[src/rtl/spec_sg_monitor_pkg.sv]
// Shared types for the state-graph monitor: error codes, transition-table
// entry layout and same-cycle error priority.
package spec_mon_pkg;

  typedef enum logic [2:0] {
    ERR_NONE          = 3'd0,
    ERR_IN_NONCOMPLY  = 3'd1,
    ERR_OUT_NONCOMPLY = 3'd2,
    ERR_PERSIST       = 3'd3,
    ERR_MULTI         = 3'd4,
    ERR_DEADLOCK      = 3'd5
  } err_code_e;

  // Entries are stored at a fixed maximum width so one type serves every
  // NSTATE/NSIG configuration up to 256 states and 256 signals.
  localparam int SG_STATE_MAX_W = 8;
  localparam int SG_SIG_MAX_W   = 8;

  typedef struct packed {
    logic                      valid;
    logic [SG_STATE_MAX_W-1:0] from;
    logic [SG_SIG_MAX_W-1:0]   sig;
    logic                      dir;
    logic [SG_STATE_MAX_W-1:0] to;
  } sg_entry_t;

  localparam int PRIO_DEADLOCK = 0;
  localparam int PRIO_PERSIST  = 1;
  localparam int PRIO_IN       = 2;
  localparam int PRIO_OUT      = 3;
  localparam int PRIO_MULTI    = 4;
  localparam int NPRIO         = 5;

  function automatic err_code_e err_pick(input logic [NPRIO-1:0] v);
    err_code_e c;
    c = ERR_NONE;
    if (v[PRIO_MULTI])         c = ERR_MULTI;
    else if (v[PRIO_OUT])      c = ERR_OUT_NONCOMPLY;
    else if (v[PRIO_IN])       c = ERR_IN_NONCOMPLY;
    else if (v[PRIO_PERSIST])  c = ERR_PERSIST;
    else if (v[PRIO_DEADLOCK]) c = ERR_DEADLOCK;
    return c;
  endfunction

endpackage

[src/rtl/spec_sg_monitor_if.sv]
// Config/observation bundle between the monitor and whatever drives it.
interface spec_sg_monitor_if #(
  parameter int NSIG   = 4,
  parameter int NSTATE = 16,
  parameter int NTRANS = 32
);
  localparam int STATE_W = $clog2(NSTATE);
  localparam int ADDR_W  = $clog2(NTRANS);
  localparam int SIG_W   = $clog2(NSIG);

  logic               cfg_we;
  logic [ADDR_W-1:0]  cfg_addr;
  logic [STATE_W-1:0] cfg_from;
  logic [SIG_W-1:0]   cfg_sig;
  logic               cfg_dir;
  logic [STATE_W-1:0] cfg_to;
  logic               run;
  logic [NSIG-1:0]    sig;
  logic [NSIG-1:0]    ena;
  logic               err_clr;
  logic [STATE_W-1:0] state;
  logic               err;
  logic [2:0]         err_code;
  logic [SIG_W-1:0]   err_sig;
  logic [STATE_W-1:0] err_state;
  logic [31:0]        trans_cnt;

  modport master (
    output cfg_we, cfg_addr, cfg_from, cfg_sig, cfg_dir, cfg_to,
    output run, sig, ena, err_clr,
    input  state, err, err_code, err_sig, err_state, trans_cnt
  );

  modport slave (
    input  cfg_we, cfg_addr, cfg_from, cfg_sig, cfg_dir, cfg_to,
    input  run, sig, ena, err_clr,
    output state, err, err_code, err_sig, err_state, trans_cnt
  );
endinterface

[src/rtl/spec_sg_monitor_table.sv]
// SG transition table: register array with one write port and a fully
// parallel lookup; the lowest matching address wins.
module spec_sg_table
  import spec_mon_pkg::*;
#(
  parameter int NSIG   = 4,
  parameter int NSTATE = 16,
  parameter int NTRANS = 32,
  localparam int STATE_W = $clog2(NSTATE),
  localparam int ADDR_W  = $clog2(NTRANS),
  localparam int SIG_W   = $clog2(NSIG)
) (
  input  logic               clk,
  input  logic               reset,
  input  logic               we,
  input  logic [ADDR_W-1:0]  waddr,
  input  logic [STATE_W-1:0] wfrom,
  input  logic [SIG_W-1:0]   wsig,
  input  logic               wdir,
  input  logic [STATE_W-1:0] wto,
  input  logic [STATE_W-1:0] cur_state,
  input  logic [SIG_W-1:0]   lk_sig,
  input  logic               lk_dir,
  output logic               hit,
  output logic [STATE_W-1:0] to
);

  sg_entry_t                 tbl [NTRANS];
  sg_entry_t                 wentry;
  sg_entry_t                 sel;
  logic [NTRANS-1:0]         match;
  logic [SG_STATE_MAX_W-1:0] cur_ext;
  logic [SG_SIG_MAX_W-1:0]   sig_ext;
  logic                      unused_sel;

  always_comb begin
    wentry       = '0;
    wentry.valid = 1'b1;
    wentry.from  = SG_STATE_MAX_W'(wfrom);
    wentry.sig   = SG_SIG_MAX_W'(wsig);
    wentry.dir   = wdir;
    wentry.to    = SG_STATE_MAX_W'(wto);
  end

  // Only the valid bits need a reset; payload is don't-care until written.
  always_ff @(posedge clk) begin
    if (reset) begin
      for (int a = 0; a < NTRANS; a++) tbl[a].valid <= 1'b0;
    end else if (we) begin
      tbl[waddr] <= wentry;
    end
  end

  assign cur_ext = SG_STATE_MAX_W'(cur_state);
  assign sig_ext = SG_SIG_MAX_W'(lk_sig);

  for (genvar a = 0; a < NTRANS; a++) begin : g_match
    assign match[a] = tbl[a].valid && (tbl[a].from == cur_ext) &&
                      (tbl[a].sig == sig_ext) && (tbl[a].dir == lk_dir);
  end

  always_comb begin
    sel = '0;
    for (int a = NTRANS - 1; a >= 0; a--) begin
      if (match[a]) sel = tbl[a];
    end
  end

  assign hit        = sel.valid;
  assign to         = sel.to[STATE_W-1:0];
  assign unused_sel = ^{sel.from, sel.sig, sel.dir, sel.to[SG_STATE_MAX_W-1:STATE_W]};

endmodule

[src/rtl/spec_sg_monitor.sv]
// Run-time state-graph monitor: tracks the SG state from observed signal
// edges and captures the first compliance/persistency/multi/deadlock error.
module spec_sg_monitor
  import spec_mon_pkg::*;
#(
  parameter int              NSIG       = 4,
  parameter int              NSTATE     = 16,
  parameter int              NTRANS     = 32,
  parameter logic [NSIG-1:0] OUT_MASK   = '0,
  parameter int              INIT_STATE = 0,
  parameter logic [NSIG-1:0] INIT_SIG   = '0,
  parameter int              DL_LIMIT   = 64
) (
  input logic              clk,
  input logic              reset,
  spec_sg_monitor_if.slave bus
);

  localparam int STATE_W = $clog2(NSTATE);
  localparam int SIG_W   = $clog2(NSIG);
  localparam int DL_W    = $clog2(DL_LIMIT + 1);

  logic [NSIG-1:0]    sig_q, ena_q, chg, pers;
  logic [STATE_W-1:0] state_q;
  logic [31:0]        trans_cnt_q;
  logic [DL_W-1:0]    idle_cnt;
  logic               err_q;
  err_code_e          code_q;
  logic [SIG_W-1:0]   esig_q;
  logic [STATE_W-1:0] estate_q;

  logic               one_hot, multi, idle, dl_fire, lk_hit, take;
  logic [STATE_W-1:0] lk_to;
  logic [SIG_W-1:0]   chg_lo, pers_lo, new_sig;
  logic [NPRIO-1:0]   viol;
  err_code_e          new_code;

  // sig_q follows sig even while run=0, so enabling run never sees a stale edge.
  assign chg     = bus.sig ^ sig_q;
  assign one_hot = bus.run && $onehot(chg);
  assign multi   = bus.run && !$onehot0(chg);
  assign pers    = bus.run ? (OUT_MASK & ena_q & ~bus.ena & ~chg) : '0;
  assign idle    = (chg == '0) && ((bus.ena & OUT_MASK) == '0);
  assign dl_fire = bus.run && idle && (idle_cnt == DL_W'(DL_LIMIT - 1));

  always_comb begin
    chg_lo  = '0;
    pers_lo = '0;
    for (int i = NSIG - 1; i >= 0; i--) begin
      if (chg[i])  chg_lo  = SIG_W'(i);
      if (pers[i]) pers_lo = SIG_W'(i);
    end
  end

  spec_sg_table #(
    .NSIG   (NSIG),
    .NSTATE (NSTATE),
    .NTRANS (NTRANS)
  ) u_table (
    .clk       (clk),
    .reset     (reset),
    .we        (bus.cfg_we && !bus.run),
    .waddr     (bus.cfg_addr),
    .wfrom     (bus.cfg_from),
    .wsig      (bus.cfg_sig),
    .wdir      (bus.cfg_dir),
    .wto       (bus.cfg_to),
    .cur_state (state_q),
    .lk_sig    (chg_lo),
    .lk_dir    (bus.sig[chg_lo]),
    .hit       (lk_hit),
    .to        (lk_to)
  );

  assign take = one_hot && lk_hit;

  always_comb begin
    viol                = '0;
    viol[PRIO_MULTI]    = multi;
    viol[PRIO_OUT]      = one_hot && !lk_hit && OUT_MASK[chg_lo];
    viol[PRIO_IN]       = one_hot && !lk_hit && !OUT_MASK[chg_lo];
    viol[PRIO_PERSIST]  = |pers;
    viol[PRIO_DEADLOCK] = dl_fire;
  end

  assign new_code = err_pick(viol);

  always_comb begin
    new_sig = '0;
    case (new_code)
      ERR_MULTI, ERR_OUT_NONCOMPLY, ERR_IN_NONCOMPLY: new_sig = chg_lo;
      ERR_PERSIST:                                    new_sig = pers_lo;
      default:                                        new_sig = '0;
    endcase
  end

  always_ff @(posedge clk) begin
    if (reset) begin
      sig_q       <= INIT_SIG;
      ena_q       <= '0;
      state_q     <= STATE_W'(INIT_STATE);
      trans_cnt_q <= '0;
      idle_cnt    <= '0;
      err_q       <= 1'b0;
      code_q      <= ERR_NONE;
      esig_q      <= '0;
      estate_q    <= '0;
    end else begin
      sig_q <= bus.sig;
      ena_q <= bus.ena;
      if (take) begin
        state_q     <= lk_to;
        trans_cnt_q <= trans_cnt_q + 32'd1;
      end
      // Saturating at DL_LIMIT keeps a long stall from re-raising deadlock.
      if (!bus.run || !idle)
        idle_cnt <= '0;
      else if (idle_cnt != DL_W'(DL_LIMIT))
        idle_cnt <= idle_cnt + DL_W'(1);
      if (bus.err_clr) begin
        err_q    <= 1'b0;
        code_q   <= ERR_NONE;
        esig_q   <= '0;
        estate_q <= '0;
      end else if (!err_q && (new_code != ERR_NONE)) begin
        err_q    <= 1'b1;
        code_q   <= new_code;
        esig_q   <= new_sig;
        estate_q <= state_q;
      end
    end
  end

  assign bus.state     = state_q;
  assign bus.err       = err_q;
  assign bus.err_code  = code_q;
  assign bus.err_sig   = esig_q;
  assign bus.err_state = estate_q;
  assign bus.trans_cnt = trans_cnt_q;

endmodule
[src/flat_wrapper.sv]
// flat-port wrapper written by rule: the top's interface ports become plain ports
module spec_sg_monitor_flat import spec_mon_pkg::*;
#(
  parameter int              NSIG       = 4,
  parameter int              NSTATE     = 16,
  parameter int              NTRANS     = 32,
  parameter logic [NSIG-1:0] OUT_MASK   = '0,
  parameter int              INIT_STATE = 0,
  parameter logic [NSIG-1:0] INIT_SIG   = '0,
  parameter int              DL_LIMIT   = 64
)
  (clk, reset, bus_cfg_we, bus_cfg_addr, bus_cfg_from, bus_cfg_sig, bus_cfg_dir, bus_cfg_to, bus_run, bus_sig, bus_ena, bus_err_clr, bus_state, bus_err, bus_err_code, bus_err_sig, bus_err_state, bus_trans_cnt);
  spec_sg_monitor_if #(.NSIG(NSIG), .NSTATE(NSTATE), .NTRANS(NTRANS)) bus_i ();
  input logic clk;
  input logic reset;
  input wire logic [$bits(bus_i.cfg_we)-1:0] bus_cfg_we;
  input wire logic [$bits(bus_i.cfg_addr)-1:0] bus_cfg_addr;
  input wire logic [$bits(bus_i.cfg_from)-1:0] bus_cfg_from;
  input wire logic [$bits(bus_i.cfg_sig)-1:0] bus_cfg_sig;
  input wire logic [$bits(bus_i.cfg_dir)-1:0] bus_cfg_dir;
  input wire logic [$bits(bus_i.cfg_to)-1:0] bus_cfg_to;
  input wire logic [$bits(bus_i.run)-1:0] bus_run;
  input wire logic [$bits(bus_i.sig)-1:0] bus_sig;
  input wire logic [$bits(bus_i.ena)-1:0] bus_ena;
  input wire logic [$bits(bus_i.err_clr)-1:0] bus_err_clr;
  output wire logic [$bits(bus_i.state)-1:0] bus_state;
  output wire logic [$bits(bus_i.err)-1:0] bus_err;
  output wire logic [$bits(bus_i.err_code)-1:0] bus_err_code;
  output wire logic [$bits(bus_i.err_sig)-1:0] bus_err_sig;
  output wire logic [$bits(bus_i.err_state)-1:0] bus_err_state;
  output wire logic [$bits(bus_i.trans_cnt)-1:0] bus_trans_cnt;
  assign bus_i.cfg_we = bus_cfg_we;
  assign bus_i.cfg_addr = bus_cfg_addr;
  assign bus_i.cfg_from = bus_cfg_from;
  assign bus_i.cfg_sig = bus_cfg_sig;
  assign bus_i.cfg_dir = bus_cfg_dir;
  assign bus_i.cfg_to = bus_cfg_to;
  assign bus_i.run = bus_run;
  assign bus_i.sig = bus_sig;
  assign bus_i.ena = bus_ena;
  assign bus_i.err_clr = bus_err_clr;
  assign bus_state = bus_i.state;
  assign bus_err = bus_i.err;
  assign bus_err_code = bus_i.err_code;
  assign bus_err_sig = bus_i.err_sig;
  assign bus_err_state = bus_i.err_state;
  assign bus_trans_cnt = bus_i.trans_cnt;
  spec_sg_monitor #(.NSIG(NSIG), .NSTATE(NSTATE), .NTRANS(NTRANS), .OUT_MASK(OUT_MASK), .INIT_STATE(INIT_STATE), .INIT_SIG(INIT_SIG), .DL_LIMIT(DL_LIMIT)) u_core (.clk(clk), .reset(reset), .bus(bus_i));
endmodule
[config.mk]
export PLATFORM = asap7
export DESIGN_NAME = spec_sg_monitor_flat
export DESIGN_NICKNAME = d
export VERILOG_FILES = /design/src/rtl/spec_sg_monitor_pkg.sv /design/src/rtl/spec_sg_monitor_if.sv /design/src/rtl/spec_sg_monitor_table.sv /design/src/rtl/spec_sg_monitor.sv /design/src/flat_wrapper.sv
export SDC_FILE = /design/constraint.sdc
export NUM_CORES = 1
export LEC_CHECK = 0
export BUFFER_PORTS_ARGS = -buffer_cell BUFx2_ASAP7_75t_R
export CORE_ASPECT_RATIO = 0.6
export CORE_MARGIN = 1.5
export CORE_UTILIZATION = 34
export CORNER = TC
export DETAILED_ROUTE_END_ITERATION = 12
export GPL_TIMING_DRIVEN = 0
export PLACE_DENSITY = 0.56
export SLEW_MARGIN = 25
export SYNTH_ARGS = -nofsm -noshare
export SYNTH_HDL_FRONTEND = slang
export SYNTH_SLANG_ARGS = --single-unit
[constraint.sdc]
# times in ps, capacitances in fF
create_clock -name clk -period 755 [get_ports clk]
set_clock_uncertainty 15 [all_clocks]
set_input_delay 75.5 -clock clk [delete_from_list [all_inputs] [get_ports clk]]
set_output_delay 75.5 -clock clk [all_outputs]
set_load 5 [all_outputs]
# Word level (Yosys, flattened, before mapping)
# Memories as Yosys holds them, arrays and structs flattened.
# Index checks and enable logic that the tools add are counted.
[totals]
in_bits = 29
ramBits = 384
mem_bits_ro = 0
output_inout_bits = 46
latch_bits = 0
memories = 1
ff_bits = 57
[memory_table]
columns = ["name", "depth", "width", "rd", "rd_ports_with_merged_regs", "write_ports", "line_no", "source"]
rows = [
  ["u_core.u_table.tbl", 32, 12, 32, 0, 32, "spec_sg_monitor_table.sv:28", "sg_entry_t tbl [NTRANS];"],
]
[classes]
magnitude_cmp = 2
n_eq_ne = 102
n_mux = 53
addsub = 5
n_div = 0
n_shift = 0
n_reduce_logical = 119
bitwise = 1
multipliers = 0
[op_table]
columns = ["operator", "n"]
rows = [
  ["2-to-1 mux 26 bit", 32],
  ["equality test 8 x 2 -> 1 bit", 32],
  ["equality test 8 x 4 -> 1 bit", 32],
  ["logical AND 1 bit", 106],
  ["adder 32 x 1 -> 32 bit, second input constant", 1],
  ["equality test 1 bit", 32],
  ["2-to-1 mux 12 bit", 1],
  ["2-to-1 mux 2 bit", 6],
  ["2-to-1 mux 3 bit", 4],
  ["OR reduction 12 bit", 1],
  ["adder 7 x 1 -> 7 bit, second input constant", 1],
  ["equality test 7 x 6 -> 1 bit, second input constant", 1],
  ["2-to-1 mux 1 bit", 7],
  ["inequality test 7 bit, second input constant", 1],
  ["equality test 3 x 1 -> 1 bit, second input constant", 2],
  ["logical NOT 1 bit", 6],
  ["2-to-1 mux 5 bit", 1],
  ["adder 1 x 1 -> 2 bit", 2],
  ["binary-select mux 1 bit (select 2 bit)", 2],
  ["logical NOT 4 bit", 1],
  ["OR reduction 2 bit", 2],
  ["XOR 4 bit", 1],
  ["adder 3 bit", 1],
  ["equality test 3 x 2 -> 1 bit, second input constant", 1],
  ["6 further kinds", 6],
]

# Logic depth before layout (Yosys ltp)
[logic_depth]
depth_word = 50
mapped_depth = 20
mapped_depth_nobuf = 16

# Modules after synthesis
# From an unflattened synthesis, not the netlist that was laid out.
[unflattened]
cells_unflattened = 2274
area_unflattened_um2 = 312.916
[by_module_without_submodules]
columns = ["module", "cells_each", "instances", "area_per_inst_um2"]
rows = [
  ["spec_sg_table", 1922, 1, 267.222],
  ["spec_sg_monitor", 352, 1, 45.694],
]

# Worst setup path before layout
# No wires, ideal clock.
[synth_path]
kind = "in2reg"
from = "input port bus_sig[0]"
to = "register u_core.trans_cnt_q[31], in the netlist u_core.bus.trans_cnt[31]"
setup_ps = 17.3
stages = 20
t_arrival_ps = 769.4
path_slack_ps = -46.7
cell_sequence = "XOR2x2 OA211x2 BUFx6f AO21x1 OA22x2 BUFx6f BUFx12f XNOR2x1 OR4x2 AND2x2 AND2x2 AO31x2 OR5x1 OR5x1 OR5x1 BUFx3 OR5x1 OR5x1 XNOR2x1 AND2x2"
[synth_via]
elab_chain_len = 39
elab_cells_between_ends = 169
[synth_rtl]
columns = ["item", "line_no", "source"]
rows = [
  ["start: declaration", "flat_wrapper.sv:23", "input wire logic [$bits(bus_i.sig)-1:0] bus_sig;"],
  ["XOR 4 bit", "spec_sg_monitor.sv:39", "assign chg = bus.sig ^ sig_q;"],
  ["2-to-1 mux 2 bit", "spec_sg_monitor.sv:50", "if (chg[i]) chg_lo = SIG_W'(i);"],
  ["binary-select mux 1 bit (select 2 bit)", "spec_sg_monitor.sv:70", ".lk_dir (bus.sig[chg_lo]),"],
  ["2-to-1 mux 1 bit (not written as such)", "spec_sg_monitor.sv:70", ""],
  ["equality test 1 bit", "spec_sg_monitor_table.sv:59", "(tbl[a].sig == sig_ext) && (tbl[a].dir == lk_dir);"],
  ["logical AND 1 bit", "spec_sg_monitor_table.sv:59", ""],
  ["2-to-1 mux 26 bit (32 in a row)", "spec_sg_monitor_table.sv:65", "if (match[a]) sel = tbl[a];"],
  ["logical AND 1 bit *", "spec_sg_monitor.sv:75", "assign take = one_hot && lk_hit;"],
  ["end signal: assignment", "spec_sg_monitor.sv:113", "trans_cnt_q <= trans_cnt_q + 32'd1;"],
  ["end: declaration", "spec_sg_monitor.sv:25", "logic [31:0] trans_cnt_q;"],
]
# Every way passes the cells marked *; elsewhere a longest branch is shown, timed or not. The select of a mux whose other input is x is not followed.
# A chain may end at the register's enable or synchronous reset.

# Worst setup path after layout
[layout_path]
from = "register u_core.sig_q[2]"
to = "register u_core.trans_cnt_q[29], in the netlist u_core.bus.trans_cnt[29]"
[layout_via]
elab_chain_len = 41
elab_cells_between_ends = 171
[layout_rtl]
columns = ["item", "line_no", "source"]
rows = [
  ["start: declaration", "spec_sg_monitor.sv:23", "logic [NSIG-1:0] sig_q, ena_q, chg, pers;"],
  ["start signal: assignment", "spec_sg_monitor.sv:109", "sig_q <= bus.sig;"],
  ["XOR 4 bit *", "spec_sg_monitor.sv:39", ""],
  ["2-to-1 mux 2 bit (3 in a row)", "spec_sg_monitor.sv:50", ""],
  ["binary-select mux 1 bit (select 2 bit)", "spec_sg_monitor.sv:70", ""],
  ["2-to-1 mux 1 bit (not written as such)", "spec_sg_monitor.sv:70", ""],
  ["equality test 1 bit", "spec_sg_monitor_table.sv:59", ""],
  ["logical AND 1 bit", "spec_sg_monitor_table.sv:59", ""],
  ["2-to-1 mux 26 bit (32 in a row)", "spec_sg_monitor_table.sv:65", ""],
  ["logical AND 1 bit *", "spec_sg_monitor.sv:75", ""],
]
# Marked as above.

==> results.yml <==
routing:
  wirelength_um: 8481
  drc: 0
  top_layer_used: "M6"
  drt-initial-drc-count: 469
  m4_length_um: 1067
  via_per_inst: 8.233
  vias: 21199
  postRouteAntennaNets: 0
  m3_length_um: 3324
  wl_per_cell_um: 3.294
  first_pass_iters: 4
  m2Wirelength_um: 3928
clock_tree:
  h-tree-depth: 1
  cts_max_path_buffers: 3
  cts_tree: "built"
  root_buffer: "BUFx8"
  numCtsBuffers: 22
  cts.clk_slew.worst_paths_ps: 18
  clock-sinks: 440
  insertion_delay_ps: 100
min_path:
  hold_start: "bus_sig[0]"
  hold_class: "in2reg"
  hold_depth: 3
worst_setup_path:
  endpoint_kind: "flip-flop"
  cp-start-kind: "flip-flop"
  rrSetupSlack_ps: -29
  worstSetupPathType: "reg2reg"
  cp.arrival_ps: 852
  worstPathRequired_ps: 822
  critPathMaxStageDelay_ps: 62
  critPathBufInv: 3
  crit_top_cell: "OR5x1"
  r2r-start: "u_core.sig_q[2]"
  startpoint: "u_core.sig_q[2]"
  worstRegToRegCells: 19
  cp_max_fo: 6
  path_depth: 19
  crit_path_cell_trace: "XNOR2x2 > OA211x2 > AO21x1 > OA22x2 > BUFx12f > BUFx6f > XOR2x2 > AOI22x1 > AND5x1 > AND4x2 > AO31x2 > OR5x1 > OR5x1 > OR5x1 > OR5x1 > BUFx3 > OR3x1 > NAND2x1 > AND3x1"
  path_delay_family: "simple AND/OR/NAND/NOR gates"
  cp_slowest_cell: "OR5x1"
power:
  p_leak_nw: 309.5
  irDropWorstVdd_v: 0.001714
  internal-power_mw: 1.239
  power.switching_mw: 0.4301
  seq_power_share_pct: 52.1
  combPwrFrac_pct: 18.6
  power_density_nw_per_um2: 5100
  switching_share_pct: 25.77
  clkPwrFrac_pct: 29.3
logic_synthesis:
  yosys_most_used_dff: "DFFHQNx1"
  syn_inst: 2215
  syn_area_um2: 301.1
  synth_nets: 2244
  synth-seq-cells: 440
  synth_largest_area_cell: "DFFHQNx1"
  yosys_warnings: 1
  synth_area_leaders: "DFFHQNx1 43%, AO21x1 11%, NOR2x1 9.8%"
  synth_top_area_share_pct: 42.61
  async_reset_ff_share_pct: 0
  avgSynthCellArea_um2: 0.1359
  synth_cell_types: 41
  yosysSeqAreaShare_pct: 42.61
global_routing:
  grt_max_degree: 27
  grt_pass1_wl_um: 11860
  grt_pass1_vias: 18071
  grt_usage_pct: 9.170
  grt.overflow.total: 0
die:
  start_util_pct: 34.58
  design.core.area_um2: 870.8
  dieArea_um2: 1079
  num_io_pins: 75
  die_h_um: 26.05
  num_rows: 84
  die_w_um: 41.42
sta:
  worstMarginPinSlew_ps: 123.2
  setup_violations: 8
  period_share_pct: 103.9
  slew_headroom_pct: 61.51
  hold_viol: 0
  setup_slack_ps: -29.23
  fmax_mhz: 1275
  fin_crit_ps: 784.2
  rsz0062_at_grt: "true"
  slew_violations: 0
  holdWs_ps: 6.772
final_layout:
  fillers: 3975
  final_design_area_no_fill_um2: 327.2
  stdcell_count: 2575
  final_util_pct: 37.58
  syn2layout_area_growth_pct: 8.682
  final_common_cell: "DFFHQNx1"
  drive_gt1_share_pct: 30.67
  nets: 2379
  n_antenna_cell: 0
  most-common-layout-cells: "440 x DFFHQNx1, 374 x AO21x1, 336 x NOR2x1"
  multi_input_area_um2: 156.6
  regArea_um2: 128.3
placed_design:
  post-place-ws_ps: -179.6
  dp_hpwl_um: 5924
  gp_congestion: 0.6044
  post-place-cells: 2493
  placed_area_um2: 312.3
  port_buffers: 67
status:
  violations: "setup timing"
  status: "finished with violations"
run:
  maxCapViolCount: 0
## timing repair
| action | CTS | global route |
|---|---|---|
| setup endpoints to repair | 15 | 12 |
| hold buffers | 15 | 0 |
| pin swaps | 22 | 15 |
| gates cloned | 2 | 1 |
| setup buffers | 25 | 3 |
| gates resized for setup | 43 | 5 |
| hold endpoints to repair | 22 | 0 |
## final timing paths
path,endpoint
min reg2reg,u_core.u_table.tbl[0][11]
min,u_core.sig_q[0]
max,u_core.bus.trans_cnt[29]
max reg2reg,u_core.bus.trans_cnt[29]
## metrics by stage
step | power (mW) | TNS [ps]
after global routing | 1.704 | -203.9
final | 1.669 | -120.2
after floorplan | 1.141 | -117.1
after global placement | 1.181 | -1615
after detailed placement | 1.184 | -1647
after CTS | 1.668 | -91.70
## routing by layer
layer,GRT usage [%],vias to the layer above
M1,-,7655
M2,25.47,11990
M3,14.89,1412
M4,3.673,138
M5,1.154,4
M6,0,0
M7,0,-
## state kept, by name (all words and copies together) (netlist names)
name,cells
u_core.bus.err_code,2
u_core.bus.err,1
u_core.bus.state,4
u_core.bus.err_state,4
u_core.u_table.tbl,384
u_core.bus.trans_cnt,32
u_core.bus.err_sig,2
u_core.sig_q,4
u_core.idle_cnt,7
## synthesized netlist by cell type (all sizes together), types with 13 or more instances
| cell type | n |
|---|---|
| AND2 | 54 |
| AND3 | 57 |
| AND4 | 13 |
| AND5 | 17 |
| AO21 | 375 |
| AO221 | 16 |
| AO32 | 13 |
| BUF | 145 |
| DFFHQN | 440 |
| INV | 135 |
| NAND2 | 90 |
| NOR2 | 336 |
| OA21 | 70 |
| OA211 | 36 |
| OAI21 | 23 |
| OR2 | 27 |
| OR3 | 56 |
| OR4 | 22 |
| OR5 | 20 |
| XNOR2 | 113 |
| XOR2 | 108 |
## worst min-delay path, delay by kind of cell
family        cells  cell delay, ps
buf+inv           2              37
simple gates      1              20
## area by class of cell
type                       instances  share of cell area (%)
multi-input combinational       1494                   47.85
sequential                       440                   39.21
buffer                           143                   3.591
timing repair buffer             113                   2.825
clock buffer                      34                   2.705
tap                              211                   1.880
inverter                         135                   1.827
clock inverter                     4                 0.09802
tie                                1                 0.01337
## power by group through the flow
stage	sequential, mW	combinational (mW)	clock (mW)
floorplan	0.887	0.254	0
global placement	0.893	0.288	0
detailed placement	0.894	0.291	0
CTS	0.870	0.308	0.489
global route	0.872	0.323	0.509
finish	0.869	0.311	0.489
## cells by family after synthesis
group / share of synthesized area, %
compound gates: 18.93
xor+xnor: 11.81
buf+inv: 5.622
flops: 42.61
other cells: 0.01453
simple gates: 21.01
No activity file was read; power rests on OpenSTA's default activity.
